`src/rtl/alu_secuencial.sv`:
```
// Multi-cycle N-bit ALU: single-pass ops finish in one cycle, multiply/divide/modulo
// iterate N times over a shared {hi, lo} shift register. Outputs are registered and held.
module alu_secuencial #(
    parameter int N = 8
) (
    input  logic         clk,
    input  logic         rst,
    input  logic         start,
    input  logic [N-1:0] A,
    input  logic [N-1:0] B,
    input  logic [3:0]   ALU_Sel,
    output logic         busy,
    output logic         done,
    output logic [N-1:0] ALU_Out,
    output logic         FlagZ,
    output logic         FlagN,
    output logic         FlagV,
    output logic         FlagC
);
    localparam int CW = $clog2(N) + 1;

    localparam logic [1:0] S_IDLE = 2'd0;
    localparam logic [1:0] S_CALC = 2'd1;
    localparam logic [1:0] S_DONE = 2'd2;

    localparam logic [3:0] OP_ADD = 4'b0000;
    localparam logic [3:0] OP_SUB = 4'b0001;
    localparam logic [3:0] OP_MUL = 4'b0010;
    localparam logic [3:0] OP_DIV = 4'b0011;
    localparam logic [3:0] OP_MOD = 4'b0100;
    localparam logic [3:0] OP_AND = 4'b0101;
    localparam logic [3:0] OP_OR  = 4'b0110;
    localparam logic [3:0] OP_XOR = 4'b0111;
    localparam logic [3:0] OP_SHL = 4'b1000;
    localparam logic [3:0] OP_SHR = 4'b1001;

    // Handshake: start is only sampled in IDLE; done is a one-cycle pulse in DONE, and busy
    // covers every non-IDLE cycle, so a new start is taken in the first IDLE cycle after done.
    logic [1:0]    state_q, state_d;
    logic [CW-1:0] cnt_q, cnt_d;
    logic [N-1:0]  hi_q, hi_d, lo_q, lo_d, b_q, b_d;
    logic [3:0]    op_q, op_d;
    logic [N-1:0]  out_q, out_d;
    logic          z_q, z_d, n_q, n_d, v_q, v_d, c_q, c_d;

    logic [N-1:0]  sp_res;
    logic          sp_v, sp_c, b_big, is_iter;
    logic [N:0]    add_full, sub_full, shl_full, shr_full;

    always_comb begin
        add_full = {1'b0, A} + {1'b0, B};
        sub_full = {1'b0, A} - {1'b0, B};
        shl_full = {1'b0, A} << B;
        shr_full = {A, 1'b0} >> B;
        b_big    = (32'(B) >= 32'(N));
        is_iter  = ((ALU_Sel == OP_MUL) || (ALU_Sel == OP_DIV) || (ALU_Sel == OP_MOD)) && (B != '0);
        sp_res   = '0;
        sp_v     = 1'b0;
        sp_c     = 1'b0;
        case (ALU_Sel)
            OP_ADD: begin
                sp_res = add_full[N-1:0];
                sp_c   = add_full[N];
                sp_v   = (A[N-1] == B[N-1]) && (add_full[N-1] != A[N-1]);
            end
            OP_SUB: begin
                sp_res = sub_full[N-1:0];
                sp_c   = sub_full[N];
                sp_v   = (A[N-1] != B[N-1]) && (sub_full[N-1] != A[N-1]);
            end
            OP_MUL: sp_res = '0;  // only reached with B == 0
            OP_DIV: begin
                sp_res = '1;
                sp_v   = 1'b1;
            end
            OP_MOD: begin
                sp_res = A;
                sp_v   = 1'b1;
            end
            OP_AND: sp_res = A & B;
            OP_OR:  sp_res = A | B;
            OP_XOR: sp_res = A ^ B;
            OP_SHL: if (!b_big) {sp_c, sp_res} = shl_full;
            OP_SHR: if (!b_big) {sp_res, sp_c} = shr_full;
            default: sp_res = N'(1);
        endcase
    end

    // One iteration of shift-add multiply (hi accumulates, lo holds the multiplier) and of
    // restoring division (hi is the partial remainder, lo shifts dividend out / quotient in).
    logic [N:0]   mul_sum, rem_sh, rem_diff;
    logic         rem_ge;
    logic [N-1:0] step_hi, step_lo;

    always_comb begin
        mul_sum  = {1'b0, hi_q} + (lo_q[0] ? {1'b0, b_q} : '0);
        rem_sh   = {hi_q, lo_q[N-1]};
        rem_ge   = (rem_sh >= {1'b0, b_q});
        rem_diff = rem_sh - {1'b0, b_q};
        if (op_q == OP_MUL) begin
            step_hi = mul_sum[N:1];
            step_lo = {mul_sum[0], lo_q[N-1:1]};
        end else begin
            step_hi = rem_ge ? rem_diff[N-1:0] : rem_sh[N-1:0];
            step_lo = {lo_q[N-2:0], rem_ge};
        end
    end

    always_comb begin
        state_d = state_q;
        cnt_d   = cnt_q;
        hi_d    = hi_q;
        lo_d    = lo_q;
        b_d     = b_q;
        op_d    = op_q;
        out_d   = out_q;
        z_d     = z_q;
        n_d     = n_q;
        v_d     = v_q;
        c_d     = c_q;
        case (state_q)
            S_IDLE: begin
                if (start) begin
                    op_d = ALU_Sel;
                    b_d  = B;
                    if (is_iter) begin
                        state_d = S_CALC;
                        cnt_d   = CW'(N - 1);
                        hi_d    = '0;
                        lo_d    = A;
                    end else begin
                        state_d = S_DONE;
                        out_d   = sp_res;
                        v_d     = sp_v;
                        c_d     = sp_c;
                        z_d     = (sp_res == '0);
                        n_d     = sp_res[N-1];
                    end
                end
            end
            S_CALC: begin
                hi_d  = step_hi;
                lo_d  = step_lo;
                cnt_d = cnt_q - 1'b1;
                if (cnt_q == '0) begin
                    state_d = S_DONE;
                    cnt_d   = '0;
                    out_d   = (op_q == OP_MOD) ? step_hi : step_lo;
                    v_d     = (op_q == OP_MUL) && (step_hi != '0);
                    c_d     = 1'b0;
                    z_d     = (out_d == '0);
                    n_d     = out_d[N-1];
                end
            end
            S_DONE:  state_d = S_IDLE;
            default: state_d = S_IDLE;
        endcase
    end

    always_ff @(posedge clk) begin
        if (rst) begin
            state_q <= S_IDLE;
            cnt_q   <= '0;
            hi_q    <= '0;
            lo_q    <= '0;
            b_q     <= '0;
            op_q    <= '0;
            out_q   <= '0;
            z_q     <= 1'b0;
            n_q     <= 1'b0;
            v_q     <= 1'b0;
            c_q     <= 1'b0;
        end else begin
            state_q <= state_d;
            cnt_q   <= cnt_d;
            hi_q    <= hi_d;
            lo_q    <= lo_d;
            b_q     <= b_d;
            op_q    <= op_d;
            out_q   <= out_d;
            z_q     <= z_d;
            n_q     <= n_d;
            v_q     <= v_d;
            c_q     <= c_d;
        end
    end

    assign busy    = (state_q != S_IDLE);
    assign done    = (state_q == S_DONE);
    assign ALU_Out = out_q;
    assign FlagZ   = z_q;
    assign FlagN   = n_q;
    assign FlagV   = v_q;
    assign FlagC   = c_q;
endmodule

```
`config.mk`:
```
export PLATFORM = asap7
export DESIGN_NAME = alu_secuencial
export DESIGN_NICKNAME = d
export VERILOG_FILES = /design/src/rtl/alu_secuencial.sv
export SDC_FILE = /design/constraint.sdc
export NUM_CORES = 1
export LEC_CHECK = 0
export BUFFER_PORTS_ARGS = -buffer_cell BUFx4_ASAP7_75t_R
export CAP_MARGIN = 20
export CELL_PAD_IN_SITES_DETAIL_PLACEMENT = 1
export CELL_PAD_IN_SITES_GLOBAL_PLACEMENT = 2
export CORE_MARGIN = 1.2
export CORE_UTILIZATION = 43
export CORNER = TC
export DETAILED_ROUTE_END_ITERATION = 10
export PLACE_DENSITY_LB_ADDON = 0.1
export SYNTH_ARGS = -nofsm -noshare
export SYNTH_HDL_FRONTEND = slang
export SYNTH_SLANG_ARGS = --single-unit
```
`constraint.sdc`:
```
# times in ps, capacitances in fF
create_clock -name clk -period 1520 [get_ports clk]
set_input_delay 228 -clock clk [delete_from_list [all_inputs] [get_ports clk]]
set_output_delay 228 -clock clk [all_outputs]
set_load 2 [all_outputs]
```
`asap7_excerpts/config.mk`:
```
# Excerpt of asap7/config.mk
# The design's config.mk overrides what is set with ?=.
export DONT_USE_CELLS          = *x1p*_ASAP7* *xp*_ASAP7*
export DONT_USE_CELLS          += SDF* ICG*
export MIN_ROUTING_LAYER       ?= M2
export MIN_CLK_ROUTING_LAYER   ?= M4
export MAX_ROUTING_LAYER       ?= M7
```
`asap7_excerpts/tech.lef`:
```
# Excerpt of asap7/lef/asap7_tech_1x_201209.lef
LAYER M2
  TYPE ROUTING ;
  DIRECTION HORIZONTAL ;
  WIDTH 0.018 ;
  PITCH 0.045 0.036 ;
END M2
LAYER M3
  TYPE ROUTING ;
  DIRECTION VERTICAL ;
  PITCH 0.036 ;
  WIDTH 0.018 ;
END M3
LAYER M4
  TYPE ROUTING ;
  DIRECTION HORIZONTAL ;
  PITCH 0.048 ;
  WIDTH 0.024 ;
END M4
LAYER M5
  TYPE ROUTING ;
  DIRECTION VERTICAL ;
  PITCH 0.048 ;
  WIDTH 0.024 ;
END M5
LAYER M6
  TYPE ROUTING ;
  DIRECTION HORIZONTAL ;
  PITCH 0.064 ;
  WIDTH 0.032 ;
END M6
LAYER M7
  TYPE ROUTING ;
  DIRECTION VERTICAL ;
  PITCH 0.064 ;
  WIDTH 0.032 ;
  TYPE ROUTING ;
  DIRECTION VERTICAL ;
END M7
# Excerpt of asap7/lef/asap7sc7p5t_28_R_1x_220121a.lef
SITE asap7sc7p5t
  CLASS CORE ;
  SIZE 0.054 BY 0.270 ;
END asap7sc7p5t
```
`asap7_excerpts/setRC.tcl`:
```
# Excerpt of asap7/setRC.tcl
# kohm/um and fF/um, for estimates until the routed wires are extracted.
set_layer_rc -layer M2 -resistance 4.62311E-02 -capacitance 1.84542E-01
set_layer_rc -layer M3 -resistance 3.63251E-02 -capacitance 1.53955E-01
set_layer_rc -layer M4 -resistance 2.03083E-02 -capacitance 1.89434E-01
set_layer_rc -layer M5 -resistance 1.93005E-02 -capacitance 1.71593E-01
set_layer_rc -layer M6 -resistance 1.18619E-02 -capacitance 1.76146E-01
set_layer_rc -layer M7 -resistance 1.25311E-02 -capacitance 1.47030E-01
set_wire_rc -signal -resistance 3.23151E-02 -capacitance 1.73323E-01
set_wire_rc -clock -resistance 5.13971E-02 -capacitance 1.44549E-01
```
`asap7_excerpts/cells.lib`:
```
/* Excerpt of the cell library that the flow read, with its values unchanged. It holds, for a
   selection of cell families, the type with the most instances after synthesis (run 1). It also
   covers part of the worst setup path after synthesis (run 1). Delay tables are given for some arcs
   of that path, cut to the rows and columns near its slews and loads. Of an arc's conditions, only
   those that set its delay on the path are kept. All files have the units and conditions of the
   first. Other cells, attributes and tables are omitted. */
/* asap7/lib/NLDM/asap7sc7p5t_AO_RVT_TT_nldm_211120.lib.gz */
library (asap7sc7p5t_AO_RVT_TT_nldm_211120) {
  delay_model : table_lookup;
  capacitive_load_unit (1,ff);
  leakage_power_unit : "1pW";
  time_unit : "1ps";
  voltage_unit : "1V";
  nom_temperature : 25;
  nom_voltage : 0.7;
  operating_conditions (PVT_0P7V_25C) {
    process : 1;
    temperature : 25;
    voltage : 0.7;
  }
  lu_table_template (delay_template_7x7_x1) {
    variable_1 : input_net_transition;
    variable_2 : total_output_net_capacitance;
  }
  cell (AO21x1_ASAP7_75t_R) {
    area : 0.08748;
    leakage_power () {
      value : 121.333;
    }
    pin (Y) {
      direction : output;
      function : "(A1 * A2) + (B)";
    }
    pin (A1) {
      direction : input;
      capacitance : 0.556025;
    }
    pin (A2) {
      direction : input;
      capacitance : 0.57002;
    }
    pin (B) {
      direction : input;
      capacitance : 0.570737;
    }
  }
  cell (AO222x2_ASAP7_75t_R) {
    area : 0.17496;
    pin (Y) {
      direction : output;
      function : "(A1 * A2) + (B1 * B2) + (C1 * C2)";
      timing () {
        related_pin : "C2";
        timing_sense : positive_unate;
        timing_type : combinational;
        when : "(A1 * !A2 * B1 * !B2 * C1)";
        cell_fall (delay_template_7x7_x1) {
          index_1 ("20, 40");
          index_2 ("1.44, 2.88");
          values ( \
            "44.5652, 49.0092", \
            "51.0127, 55.1861" \
          );
        }
      }
    }
    pin (A1) {
      direction : input;
      capacitance : 0.547959;
    }
    pin (A2) {
      direction : input;
      capacitance : 0.514666;
    }
    pin (B1) {
      direction : input;
      capacitance : 0.544398;
    }
    pin (B2) {
      direction : input;
      capacitance : 0.499046;
    }
    pin (C1) {
      direction : input;
      capacitance : 0.589144;
    }
    pin (C2) {
      direction : input;
      capacitance : 0.545787;
    }
  }
}
/* asap7/lib/NLDM/asap7sc7p5t_INVBUF_RVT_TT_nldm_220122.lib.gz */
library (asap7sc7p5t_INVBUF_RVT_TT_nldm_211120) {
  lu_table_template (delay_template_7x7_x1) {
    variable_1 : input_net_transition;
    variable_2 : total_output_net_capacitance;
  }
  cell (BUFx3_ASAP7_75t_R) {
    area : 0.08748;
    pin (Y) {
      direction : output;
      function : "A";
      timing () {
        related_pin : "A";
        timing_sense : positive_unate;
        timing_type : combinational;
        cell_fall (delay_template_7x7_x1) {
          index_1 ("20, 40");
          index_2 ("5.76, 11.52, 23.04");
          values ( \
            "27.9728, 34.4761, 47.1618", \
            "34.4179, 41.1153, 53.6814" \
          );
        }
      }
    }
    pin (A) {
      direction : input;
      capacitance : 0.62959;
    }
  }
  cell (INVx1_ASAP7_75t_R) {
    area : 0.04374;
    leakage_power () {
      value : 51.1588;
    }
    pin (Y) {
      direction : output;
      function : "!A";
    }
    pin (A) {
      direction : input;
      capacitance : 0.619928;
    }
  }
}
/* asap7/lib/NLDM/asap7sc7p5t_SEQ_RVT_TT_nldm_220123.lib */
library (asap7sc7p5t_SEQ_RVT_TT_nldm_220123) {
  cell (DFFHQNx1_ASAP7_75t_R) {
    area : 0.2916;
    leakage_power () {
      value : 229.737;
    }
    pin (QN) {
      direction : output;
      function : "IQN";
    }
    pin (CLK) {
      direction : input;
      capacitance : 0.474736;
    }
    pin (D) {
      direction : input;
      capacitance : 0.558822;
    }
    ff (IQN,IQNN) {
      clocked_on : "CLK";
      next_state : "!D";
    }
  }
}
/* asap7/lib/NLDM/asap7sc7p5t_SIMPLE_RVT_TT_nldm_211120.lib.gz */
library (asap7sc7p5t_SIMPLE_RVT_TT_nldm_211120) {
  lu_table_template (delay_template_7x7_x1) {
    variable_1 : input_net_transition;
    variable_2 : total_output_net_capacitance;
  }
  cell (AND4x1_ASAP7_75t_R) {
    area : 0.10206;
    pin (Y) {
      direction : output;
      function : "(A * B * C * D)";
      timing () {
        related_pin : "D";
        timing_sense : positive_unate;
        timing_type : combinational;
        cell_rise (delay_template_7x7_x1) {
          index_1 ("10, 20, 40");
          index_2 ("0.72, 1.44");
          values ( \
            "30.4969, 34.6569", \
            "32.0554, 36.2086", \
            "34.6562, 38.8643" \
          );
        }
      }
    }
    pin (A) {
      direction : input;
      capacitance : 0.59462;
    }
    pin (B) {
      direction : input;
      capacitance : 0.552521;
    }
    pin (C) {
      direction : input;
      capacitance : 0.549304;
    }
    pin (D) {
      direction : input;
      capacitance : 0.567779;
    }
  }
  cell (FAx1_ASAP7_75t_R) {
    area : 0.20412;
    pin (CON) {
      direction : output;
      function : "(!A * !B) + (!A * !CI) + (!B * !CI)";
    }
    pin (SN) {
      direction : output;
      function : "(A * B * !CI) + (A * !B * CI) + (!A * B * CI) + (!A * !B * !CI)";
      timing () {
        related_pin : "CON";
        timing_sense : negative_unate;
        timing_type : combinational_fall;
        when : "(A * B * !CI)";
        cell_fall (delay_template_7x7_x1) {
          index_1 ("40, 80");
          index_2 ("0.72, 1.44, 2.88");
          values ( \
            "18.2866, 23.1746, 31.0126", \
            "23.8213, 30.5483, 41.0534" \
          );
        }
      }
    }
    pin (A) {
      direction : input;
      capacitance : 1.82696;
    }
    pin (B) {
      direction : input;
      capacitance : 1.99671;
    }
    pin (CI) {
      direction : input;
      capacitance : 1.49446;
    }
  }
  cell (OR2x2_ASAP7_75t_R) {
    area : 0.08748;
    pin (Y) {
      direction : output;
      function : "(A) + (B)";
      timing () {
        related_pin : "B";
        timing_sense : positive_unate;
        timing_type : combinational;
        cell_rise (delay_template_7x7_x1) {
          index_1 ("10, 20");
          index_2 ("1.44, 2.88, 5.76");
          values ( \
            "19.582, 23.0386, 29.118", \
            "22.9323, 26.2979, 32.3602" \
          );
        }
      }
    }
    pin (A) {
      direction : input;
      capacitance : 0.506717;
    }
    pin (B) {
      direction : input;
      capacitance : 0.520764;
    }
  }
}
```
## The excerpt's cells in the synthesized netlist (run 1)

Instances and area:

| cell type | count | total area (um^2) |
|---|---|---|
| AO21x1 | 66 | 5.774 |
| INVx1 | 65 | 2.843 |
| DFFHQNx1 | 45 | 13.122 |
| FAx1 | 12 | 2.449 |
| OR2x2 | 12 | 1.050 |
| AND4x1 | 11 | 1.123 |
| BUFx3 | 11 | 0.962 |
| AO222x2 | 2 | 0.350 |
| types not in the excerpt (42) | 474 | 52.386 |
| all cells | 698 | 80.059 |

## Cell delays on the worst setup path before layout (run 1)

OpenSTA, ideal clock, no wires.

| launch | value |
|---|---|
| kind | input -> register |
| arrival at the input port | 228.0 ps |

Arcs:

| cell type | timing arc | edges | input slew (ps) | fanout | load capacitance (fF) | arc delay (ps) | arrival at the output (ps) |
|---|---|---|---|---|---|---|---|
| BUFx2 | A->Y | fall->fall | 0.0 | 6 | 4.65 | 23.0 | 251.0 |
| BUFx3 | A->Y | fall->fall | 20.0 | 10 | 7.58 | 30.0 | 281.1 |
| BUFx2 | A->Y | fall->fall | 21.5 | 10 | 5.99 | 32.9 | 314.0 |
| AND2x2 | A->Y | fall->fall | 24.5 | 1 | 1.49 | 27.0 | 341.0 |
| FAx1 | CI->CON | fall->rise | 10.4 | 2 | 2.11 | 31.3 | 372.4 |
| INVx1 | A->Y | rise->fall | 58.0 | 1 | 0.96 | 16.9 | 389.3 |
| MAJx2 | C->Y | fall->fall | 19.1 | 1 | 0.96 | 30.1 | 419.4 |
| MAJx2 | C->Y | fall->fall | 10.9 | 1 | 1.49 | 29.1 | 448.5 |
| FAx1 | CI->CON | fall->rise | 12.5 | 2 | 1.58 | 27.7 | 476.3 |
| INVx1 | A->Y | rise->fall | 49.0 | 1 | 1.49 | 19.4 | 495.7 |
| FAx1 | CI->CON | fall->rise | 21.5 | 2 | 1.93 | 33.3 | 529.0 |
| FAx1 | CON->SN | rise->fall | 56.4 | 1 | 0.54 | 19.1 | 548.2 |
| AO222x2 | C2->Y | fall->fall | 29.1 | 1 | 0.91 | 45.9 | 594.1 |
| AO31x2 | B->Y | fall->fall | 13.9 | 1 | 0.88 | 21.3 | 615.4 |
| AOI211x1 | B->Y | fall->rise | 7.5 | 2 | 1.56 | 18.5 | 633.9 |
| AND4x1 | D->Y | rise->rise | 29.2 | 1 | 0.57 | 32.4 | 666.3 |
| AND4x1 | D->Y | rise->rise | 13.5 | 1 | 0.52 | 29.9 | 696.2 |
| OR2x2 | B->Y | rise->rise | 13.0 | 1 | 0.55 | 18.5 | 714.6 |
| OA21x2 | A1->Y | rise->rise | 8.2 | 1 | 0.56 | 19.8 | 734.4 |

| end of the path | value |
|---|---|
| data arrival time | 734.4 ps |
| data required time | 1502.6 ps |
| path slack | 768.2 ps |

==> impl_metrics.env, run 1 <==
export IMPL_status="complete, no violations"
export IMPL_wirelength_um=2240
export IMPL_regToRegStartpoint="lo_q[0]"
export IMPL_grt_setup_unrepaired="false"
export IMPL_ys_seq_area_share_pct=16.4
export IMPL_min_period_ps=682
export IMPL_initial_core_util_pct=44.6
export IMPL_final_common_cell="AO21x1"
export IMPL_vias_per_cell=8.52
export IMPL_clock_skew_final_ps=3.94
export IMPL_synth_area_sq_um=80.1
export IMPL_layout_drive_gt1_share_pct=37.6
export IMPL_arrival_ps=731
export IMPL_maxSlewHeadroom_pct=38.8
export IMPL_gp_congestion=0.608
export IMPL_hp_class="reg2reg"
export IMPL_diodes=0
export IMPL_cts_tree="built"
export IMPL_clk_path_buf_depth=2
export IMPL_grt_pass1_wl_um=3410
export IMPL_dr_total_vias=6680
export IMPL_report_final_slew_viol_count=0
export IMPL_clock_sinks=45
export IMPL_drc_errors=0
export IMPL_syn_to_final_growth_pct=3.99
export IMPL_synth_distinct_cells=50
export IMPL_r2r_end="hi_q[6]"
export IMPL_async_flop_share_pct=0
export IMPL_hp_start="cnt_q[3]"
export IMPL_holdPathStages=2
export IMPL_post_cts_resized=0
export IMPL_power_density_mw_per_mm2=1460
export IMPL_cp_start_kind="input port"
export IMPL_grt_pass1_vias=6184
export IMPL_post_cts_setup_buffer_count=0
export IMPL_tightestPinTransition_ps=196
export IMPL_rr_worst_depth=12
export IMPL_fp_row_count=49
export IMPL_drtPass1Iterations=4
export IMPL_dp_cells=776
export IMPL_finalCritPeriodShare_pct=44.9
export IMPL_core_area_sq_um=179
export IMPL_die_h_um=16.0
export IMPL_rrSetupSlack_ps=993
export IMPL_cts_made_buffers=5
export IMPL_nNetsFinal=720
export IMPL_critPathSlowestCell="FAx1"
export IMPL_crit_top_cell="FAx1"
export IMPL_wl_per_cell_um=2.86
export IMPL_dieArea_sq_um=257
export IMPL_gr_total_overflow=0
export IMPL_ctsHtreeMaxLevel=2
export IMPL_yosysWarnings=1
export IMPL_finalHoldViolCount=0
export IMPL_leakagePower_nw=73.9
export IMPL_synth_area_per_cell_sq_um=0.115
export IMPL_layout_common_cells="AO21x1 (66), INVx1 (65), DFFHQNx1 (45), OA21x2 (45), AND2x2 (42)"
export IMPL_required_ps=1570
export IMPL_synth_fp_nets=733
export IMPL_cp_max_fo=33
export IMPL_track_usage_pct=10.3
export IMPL_crit_type="in2reg"
export IMPL_clk_pin_slew_ps=29
export IMPL_setup_violations=0
export IMPL_ioPinCount=37
export IMPL_crit_path_end_kind="register"
export IMPL_port_buffers=36
export IMPL_peakVddDrop_mv=0.427
export IMPL_cp_cell_sequence="BUFx4 -> AND2x2 -> FAx1 -> INVx1 -> MAJx2 -> MAJx2 -> FAx1 -> INVx1 -> FAx1 -> AO222x2 -> AO31x2 -> AOI211x1 -> AND4x1 -> AND4x1 -> OR2x2 -> OA21x2"
export IMPL_clkLatencyLatePin_ps=60
export IMPL_nFillCells=1215
export IMPL_cts_root_buffer="BUFx4"
export IMPL_max_cap_viol_count=0
export IMPL_dp_hpwl_um=1730
export IMPL_synth_seq_cells=45
export IMPL_final_cells=784
export IMPL_synthCells=698
export IMPL_ys_flop_type="DFFHQNx1"
export IMPL_fmax_mhz=1470
export IMPL_dieWidth_um=16.0
export IMPL_hold_end="cnt_q[3]"
export IMPL_first_iter_violations=264
export IMPL_critical_path_max_stage_delay_ps=57
export IMPL_finalSetupTns_ps=0
export IMPL_ant_nets=0
export IMPL_grt_max_degree=34
export IMPL_cts_hold_buf=0
==> registers in the layout, indices dropped and copies added (netlist names) <==
name,flops
ALU_Out,8
FlagC,1
FlagV,1
FlagZ,1
b_q,8
cnt_q,4
hi_q,8
lo_q,8
op_q,4
state_q,2
==> worst max-delay path: cells and delay by family <==
family                     cells  cell delay, ps
AOI/OAI and AO/OA              4             111
and+or+nand+nor                4             120
adders and majority gates      5             181
buffers and inverters          3              81
==> cells in the mapped netlist (12+ instances only) <==
master	count	area, sq um
AO21x1	66	5.77
AOI21x1	15	1.75
BUFx2	40	2.92
XNOR2x2	21	3.37
AO221x1	12	1.75
NOR2x1	32	2.80
OR3x1	31	2.71
NAND2x1	41	3.59
AND3x1	25	2.19
OR2x2	12	1.05
OA211x2	41	4.78
OA21x2	45	4.59
FAx1	12	2.45
OR4x1	14	1.43
AND2x2	42	3.67
OAI21x1	12	1.40
DFFHQNx1	45	13.1
INVx1	65	2.84
==> worst max-delay path by stage <==
stage / start / end / slack [ps]
2_1_floorplan: B[0] / FlagZ / 768
3_3_place_gp: B[0] / FlagZ / 785
3_5_place_dp: B[0] / FlagZ / 777
4_1_cts: B[0] / FlagZ / 844
5_1_grt: B[0] / FlagZ / 829
6_report: B[0] / FlagZ / 838
==> routing by layer <==
layer / GRT usage (%) / up-vias / wire length, um
M3: 22.1 / 383 / 1140
M1: - / 2472 / -
M6: 0 / 0 / 0
M7: 0 / - / 0
M5: 1.88 / 0 / 45
M2: 23.5 / 3782 / 892
M4: 1.72 / 43 / 162
==> cell families (layout without fill, tap and decap cells) <==
| kind of cell | Yosys count | after routing | synth area share [%] |
|---|---|---|---|
| flops | 45 | 45 | 16.4 |
| simple gates | 234 | 234 | 27.4 |
| xor+xnor | 28 | 28 | 5.63 |
| compound gates | 245 | 245 | 36.2 |
| buf+inv | 123 | 111 | 9.51 |
| fa+ha+maj | 23 | 23 | 4.88 |
==> report_power, final <==
group	internal [W]	switching, W
Combinational	0.0000248	0.0000272
Clock	0.0000157	0.0000131
Sequential	0.0000377	0.00000313
Total	0.0000782	0.0000435
==> stage by stage <==
step	power [W]	hold slack, ps	setup slack, ps	utilization (%)	instance area (sq um)
floorplan	0.0000865	62.7	768	-	80.1
global placement	0.0000937	65.2	785	45.7	82.0
detailed placement	0.0000941	65.9	777	45.7	82.0
CTS	0.000122	65.8	844	46.4	83.3
global route	0.000125	71.0	829	46.4	83.3
finish	0.000122	65.3	838	46.4	83.3
==> final cells by class <==
cell class                      count  area, sq um  share of cell area, %
Inverter                           66         2.92                   3.50
Sequential cell                    45         13.1                   15.8
Timing Repair Buffer               37         3.76                   4.52
Multi-Input combinational cell    530         59.3                   71.3
Tap cell                           98         2.86                   3.43
Clock inverter                      1        0.117                  0.140
Clock buffer                        7         1.15                   1.38
(Power assumes the default switching activity.)
==> run 2, diff against run 1 <==
--- a/config.mk
+++ b/config.mk
@@ -10,7 +10,7 @@
 export CELL_PAD_IN_SITES_DETAIL_PLACEMENT = 1
 export CELL_PAD_IN_SITES_GLOBAL_PLACEMENT = 2
 export CORE_MARGIN = 1.2
-export CORE_UTILIZATION = 43
+export CORE_UTILIZATION = 36
 export CORNER = TC
 export DETAILED_ROUTE_END_ITERATION = 10
 export PLACE_DENSITY_LB_ADDON = 0.1
==> constraint.sdc (replaced) <==
# times in ps, capacitances in fF
create_clock -name clk -period 600 [get_ports clk]
set_input_delay 90 -clock clk [delete_from_list [all_inputs] [get_ports clk]]
set_output_delay 90 -clock clk [all_outputs]
set_load 2 [all_outputs]
==> run 2 against run 1 <==
Against the previous run: sequential share of layout area is 0.091 points lower; critical endpoint unchanged; largest power group unchanged; clock skew is 0.52 ps higher; largest cell class unchanged; highest routed layer unchanged; sequential power grew to 2.5 times the previous value.
==> impl_metrics.env, run 2 (synthesized netlist as in run 1, its figures left out) <==
export IMPL_grt_max_degree=30
export IMPL_cts_root_buffer="BUFx4"
export IMPL_nNetsFinal=728
export IMPL_drc_errors=0
export IMPL_setup_violations=0
export IMPL_cts_made_buffers=5
export IMPL_drtPass1Iterations=4
export IMPL_post_place_ws_ps=2.87
export IMPL_maxSlewHeadroom_pct=40.5
export IMPL_report_final_slew_viol_count=0
export IMPL_clk_pin_slew_ps=30
export IMPL_dpl_instance_area_sq_um=83.0
export IMPL_ctsHtreeMaxLevel=2
export IMPL_final_common_cell="AO21x1"
export IMPL_vias_per_cell=8.41
export IMPL_cp_max_fo=5
export IMPL_clock_skew_final_ps=4.46
export IMPL_multiInputGateArea_sq_um=59.3
export IMPL_syn_to_final_growth_pct=4.59
export IMPL_dieArea_sq_um=300
export IMPL_leakagePower_nw=74.0
export IMPL_clkLatencyLatePin_ps=61
export IMPL_ioPinCount=37
export IMPL_cp_start_kind="input port"
export IMPL_dp_hpwl_um=1840
export IMPL_gp_congestion=0.563
export IMPL_wirelength_um=2380
export IMPL_wl_per_cell_um=2.96
export IMPL_required_ps=650
export IMPL_port_buffers=36
export IMPL_arrival_ps=579
export IMPL_clock_sinks=45
export IMPL_core_area_sq_um=217
export IMPL_hp_class="in2reg"
export IMPL_finalSetupTns_ps=0
export IMPL_dieWidth_um=17.3
export IMPL_sw_frac_of_total_pct=38.3
export IMPL_status="complete, no violations"
export IMPL_pwr_share_comb_pct=46.3
export IMPL_crit_path_end_kind="register"
export IMPL_track_usage_pct=9.41
export IMPL_grt_pass1_vias=6201
export IMPL_tightestPinTransition_ps=190
export IMPL_power_density_mw_per_mm2=3440
export IMPL_finalCritPeriodShare_pct=88.2
export IMPL_finalHoldViolCount=0
export IMPL_grt_setup_unrepaired="false"
export IMPL_ant_nets=0
export IMPL_fmax_mhz=1890
export IMPL_max_cap_viol_count=0
export IMPL_gr_total_overflow=0
export IMPL_final_cells=802
export IMPL_post_cts_resized=0
export IMPL_fin_area_sq_um=83.7
export IMPL_clk_path_buf_depth=2
export IMPL_post_cts_setup_buffer_count=0
export IMPL_layout_drive_gt1_share_pct=38.3
export IMPL_regArea_sq_um=13.1
export IMPL_p_seq_share_pct=35.8
export IMPL_p_sw_w=0.000110
export IMPL_worst_slack_ps=70.9
export IMPL_cts_hold_buf=0
export IMPL_dr_total_vias=6748
export IMPL_cts_tree="built"
export IMPL_diodes=0
export IMPL_layout_common_cells="AO21x1 (66), INVx1 (65), DFFHQNx1 (45), OA21x2 (45), AND2x2 (42)"
export IMPL_min_period_ps=529
export IMPL_power_frac_clock_pct=17.9
export IMPL_grt_pass1_wl_um=3580
export IMPL_crit_type="in2reg"
export IMPL_fp_row_count=54
export IMPL_first_iter_violations=163
export IMPL_intPower_w=0.000178
export IMPL_peakVddDrop_mv=1.02
export IMPL_die_h_um=17.3
export IMPL_initial_core_util_pct=37.0
export IMPL_nFillCells=1375
export IMPL_dp_cells=794
## run 2: changes by cell type in the layout (fill, tap and decap cells not counted), sizes merged
cell,change
INV,+1
BUF,+7
## run 2: cell type report
| cell class | instances | share of cell area, % |
|---|---|---|
| multi-input combinational | 530 | 70.9 |
| clock inverter | 2 | 0.209 |
| inverter | 66 | 3.48 |
| sequential | 45 | 15.7 |
| clock buffer | 6 | 0.697 |
| timing repair buffer | 45 | 5.33 |
| tap | 108 | 3.76 |
## run 2: routing by layer
layer	vias to the layer above	GRT usage [%]	wire length, um
M1	2487	-	-
M2	3889	21.6	950
M3	342	20.5	1230
M4	30	1.76	163
M5	0	1.30	30
M6	0	0	0
M7	-	0	0
## run 2: per-stage QoR
stage	total power [W]	util [%]	hold slack, ps
2_1_floorplan	0.000220	-	62.7
3_3_place_gp	0.000240	38.3	65.7
3_5_place_dp	0.000240	38.3	65.6
4_1_cts	0.000289	38.7	61.9
5_1_grt	0.000298	38.7	62.6
6_report	0.000288	38.7	63.8
## run 2: path summary, 6_finish.rpt
| kind | slack, ps | startpoint | cells past startpoint | to |
|---|---|---|---|---|
| setup / recovery | 71 | A[0] | 17 | FlagZ |
| hold reg to reg | 65 | cnt_q[3] | 2 | cnt_q[3] |
| hold / removal | 64 | rst | 2 | ALU_Out[2] |
| setup reg to reg | 128 | hi_q[0] | 12 | hi_q[6] |
## run 2: critical path, stage by stage
cell,delay (ps)
BUFx4,24
INVx1,12
AND2x2,23
FAx1,36
INVx1,17
MAJx2,30
MAJx2,31
FAx1,33
INVx1,24
FAx1,63
AO222x2,48
AO31x2,22
AOI211x1,21
AND4x1,34
AND4x1,31
OR2x2,19
OA21x2,20
## run 2: power by group through the flow
stage	Sequential (W)	Clock (W)	Combinational, W
floorplan	0.000103	0	0.000117
global placement	0.000107	0	0.000133
detailed placement	0.000107	0	0.000134
CTS	0.000103	0.0000525	0.000134
global route	0.000104	0.0000550	0.000140
finish	0.000103	0.0000517	0.000133
==> run 3, diff against run 2 <==
--- a/config.mk
+++ b/config.mk
@@ -10,7 +10,7 @@
 export CELL_PAD_IN_SITES_DETAIL_PLACEMENT = 1
 export CELL_PAD_IN_SITES_GLOBAL_PLACEMENT = 2
 export CORE_MARGIN = 1.2
-export CORE_UTILIZATION = 36
+export CORE_UTILIZATION = 40
 export CORNER = TC
 export DETAILED_ROUTE_END_ITERATION = 10
 export PLACE_DENSITY_LB_ADDON = 0.1
==> constraint.sdc (replaced) <==
# times in ps, capacitances in fF
create_clock -name clk -period 510 [get_ports clk]
set_input_delay 76.5 -clock clk [delete_from_list [all_inputs] [get_ports clk]]
set_output_delay 76.5 -clock clk [all_outputs]
set_load 2 [all_outputs]
==> run 3 against run 2 <==
Against the previous run: clock power increased by 58%; first-iteration DRC count increased by 42%; critical path depth unchanged; sequential cell count unchanged; utilization increased by 6.0 points; largest power group unchanged.
==> impl_metrics.env, run 3 (synthesized netlist as in run 1, its figures left out) <==
export IMPL_drtPass1Iterations=6
export IMPL_fp_row_count=51
export IMPL_cp_max_fo=4
export IMPL_final_util_pct=44.7
export IMPL_port_buffers=36
export IMPL_vias_per_cell=8.31
export IMPL_ioPinCount=37
export IMPL_ant_nets=0
export IMPL_grt_pass1_wl_um=3540
export IMPL_required_ps=561
export IMPL_gr_total_overflow=0
export IMPL_fmax_mhz=2080
export IMPL_pwr_share_comb_pct=44.8
export IMPL_p_seq_share_pct=33.0
export IMPL_dr_total_vias=6855
export IMPL_initial_core_util_pct=41.3
export IMPL_post_cts_resized=0
export IMPL_power_density_mw_per_mm2=4220
export IMPL_setup_violations=0
export IMPL_diodes=0
export IMPL_dieWidth_um=16.5
export IMPL_wl_per_cell_um=2.83
export IMPL_sw_frac_of_total_pct=36.5
export IMPL_crit_path_end_kind="register"
export IMPL_grt_pass1_vias=6245
export IMPL_clock_sinks=45
export IMPL_grt_max_degree=30
export IMPL_dp_hpwl_um=1820
export IMPL_syn_to_final_growth_pct=8.38
export IMPL_clk_pin_slew_ps=32
export IMPL_dpl_instance_area_sq_um=85.4
export IMPL_layout_common_cells="AO21x1 (66), INVx1 (65), DFFHQNx1 (45), OA21x2 (45)"
export IMPL_crit_type="in2reg"
export IMPL_totalPowerFinal_w=0.000366
export IMPL_ctsHtreeMaxLevel=2
export IMPL_power_frac_clock_pct=22.3
export IMPL_p_sw_w=0.000134
export IMPL_first_iter_violations=231
export IMPL_grt_setup_unrepaired="false"
export IMPL_fin_area_sq_um=86.8
export IMPL_clock_skew_final_ps=5.08
export IMPL_nNetsFinal=757
export IMPL_cts_hold_buf=0
export IMPL_finalHoldViolCount=0
export IMPL_finalCritPeriodShare_pct=94.3
export IMPL_peakVddDrop_mv=1.28
export IMPL_finalSetupTns_ps=0
export IMPL_hp_class="in2reg"
export IMPL_track_usage_pct=10.0
export IMPL_worstSetupStartpoint="A[0]"
export IMPL_cp_start_kind="input port"
export IMPL_maxSlewHeadroom_pct=38.7
export IMPL_final_cells=825
export IMPL_wirelength_um=2330
export IMPL_die_h_um=16.5
export IMPL_min_period_ps=481
export IMPL_final_common_cell="AO21x1"
export IMPL_dp_cells=817
export IMPL_status="complete, no violations"
export IMPL_dieArea_sq_um=274
export IMPL_leakagePower_nw=78.5
export IMPL_cts_made_buffers=5
export IMPL_gp_congestion=0.599
export IMPL_layout_drive_gt1_share_pct=40.8
export IMPL_clkLatencyLatePin_ps=62
export IMPL_drc_errors=0
export IMPL_cts_root_buffer="BUFx4"
export IMPL_rrSetupSlack_ps=49
export IMPL_hp_start="rst"
export IMPL_post_cts_setup_buffer_count=0
export IMPL_max_cap_viol_count=0
export IMPL_tightestPinTransition_ps=196
export IMPL_clk_path_buf_depth=2
export IMPL_regToRegStartpoint="lo_q[0]"
export IMPL_arrival_ps=532
export IMPL_core_area_sq_um=194
export IMPL_cts_tree="built"
export IMPL_intPower_w=0.000232
export IMPL_report_final_slew_viol_count=0
-- run 3: cell count changes in the layout (fill, tap and decap cells not counted), sizes merged --
cell / delta
BUF: +29
INV: -1
CKINVDC: +1
-- run 3: layout make-up --
class                      count  area [sq um]
tap                          102          2.97
multi-input combinational    530          59.4
clock buffer                   6         0.948
clock inverter                 2         0.423
inverter                      66          2.92
fill                        1287           107
timing repair buffer          74          7.00
sequential                    45          13.1
-- run 3: critical path, stage by stage --
cell,delay (ps)
BUFx4,23
INVx1,13
AND2x4,22
FAx1,28
INVx1,13
MAJx2,27
MAJx2,29
FAx1,30
INVx1,22
FAx1,58
AO222x2,46
AO31x2,22
AOI211x1,18
AND4x1,33
AND4x1,29
OR2x2,20
OA21x2,20
-- run 3: final timing paths --
path              end  cells after the start
max reg2reg   hi_q[6]                     12
min reg2reg  cnt_q[3]                      2
max             FlagZ                     17
min          cnt_q[0]                      2
-- run 3: through the flow --
step | hold slack (ps) | worst slack, ps
floorplan | 62.7 | -48.6
global placement | 66.0 | -25.6
detailed placement | 66.8 | -39.6
CTS | 47.5 | 30.0
global route | 48.2 | 14.1
finish | 48.6 | 28.9
-- run 3: per-layer routing --
metal	wire length (um)	part of all wire, %	track usage [%]
M7	0	0	0
M6	0	0	0
M5	23	0.99	1.12
M4	215	9.2	2.17
M3	1120	48	19.9
M2	974	42	25.0
-- run 3: power groups by stage --
stage                     Combinational [W]   Clock, W  Sequential (W)
final                              0.000164  0.0000816        0.000121
after global routing               0.000171  0.0000859        0.000121
after CTS                          0.000164  0.0000826        0.000121
after detailed placement           0.000164          0        0.000125
after global placement             0.000163          0        0.000125
after floorplan                    0.000138          0        0.000121
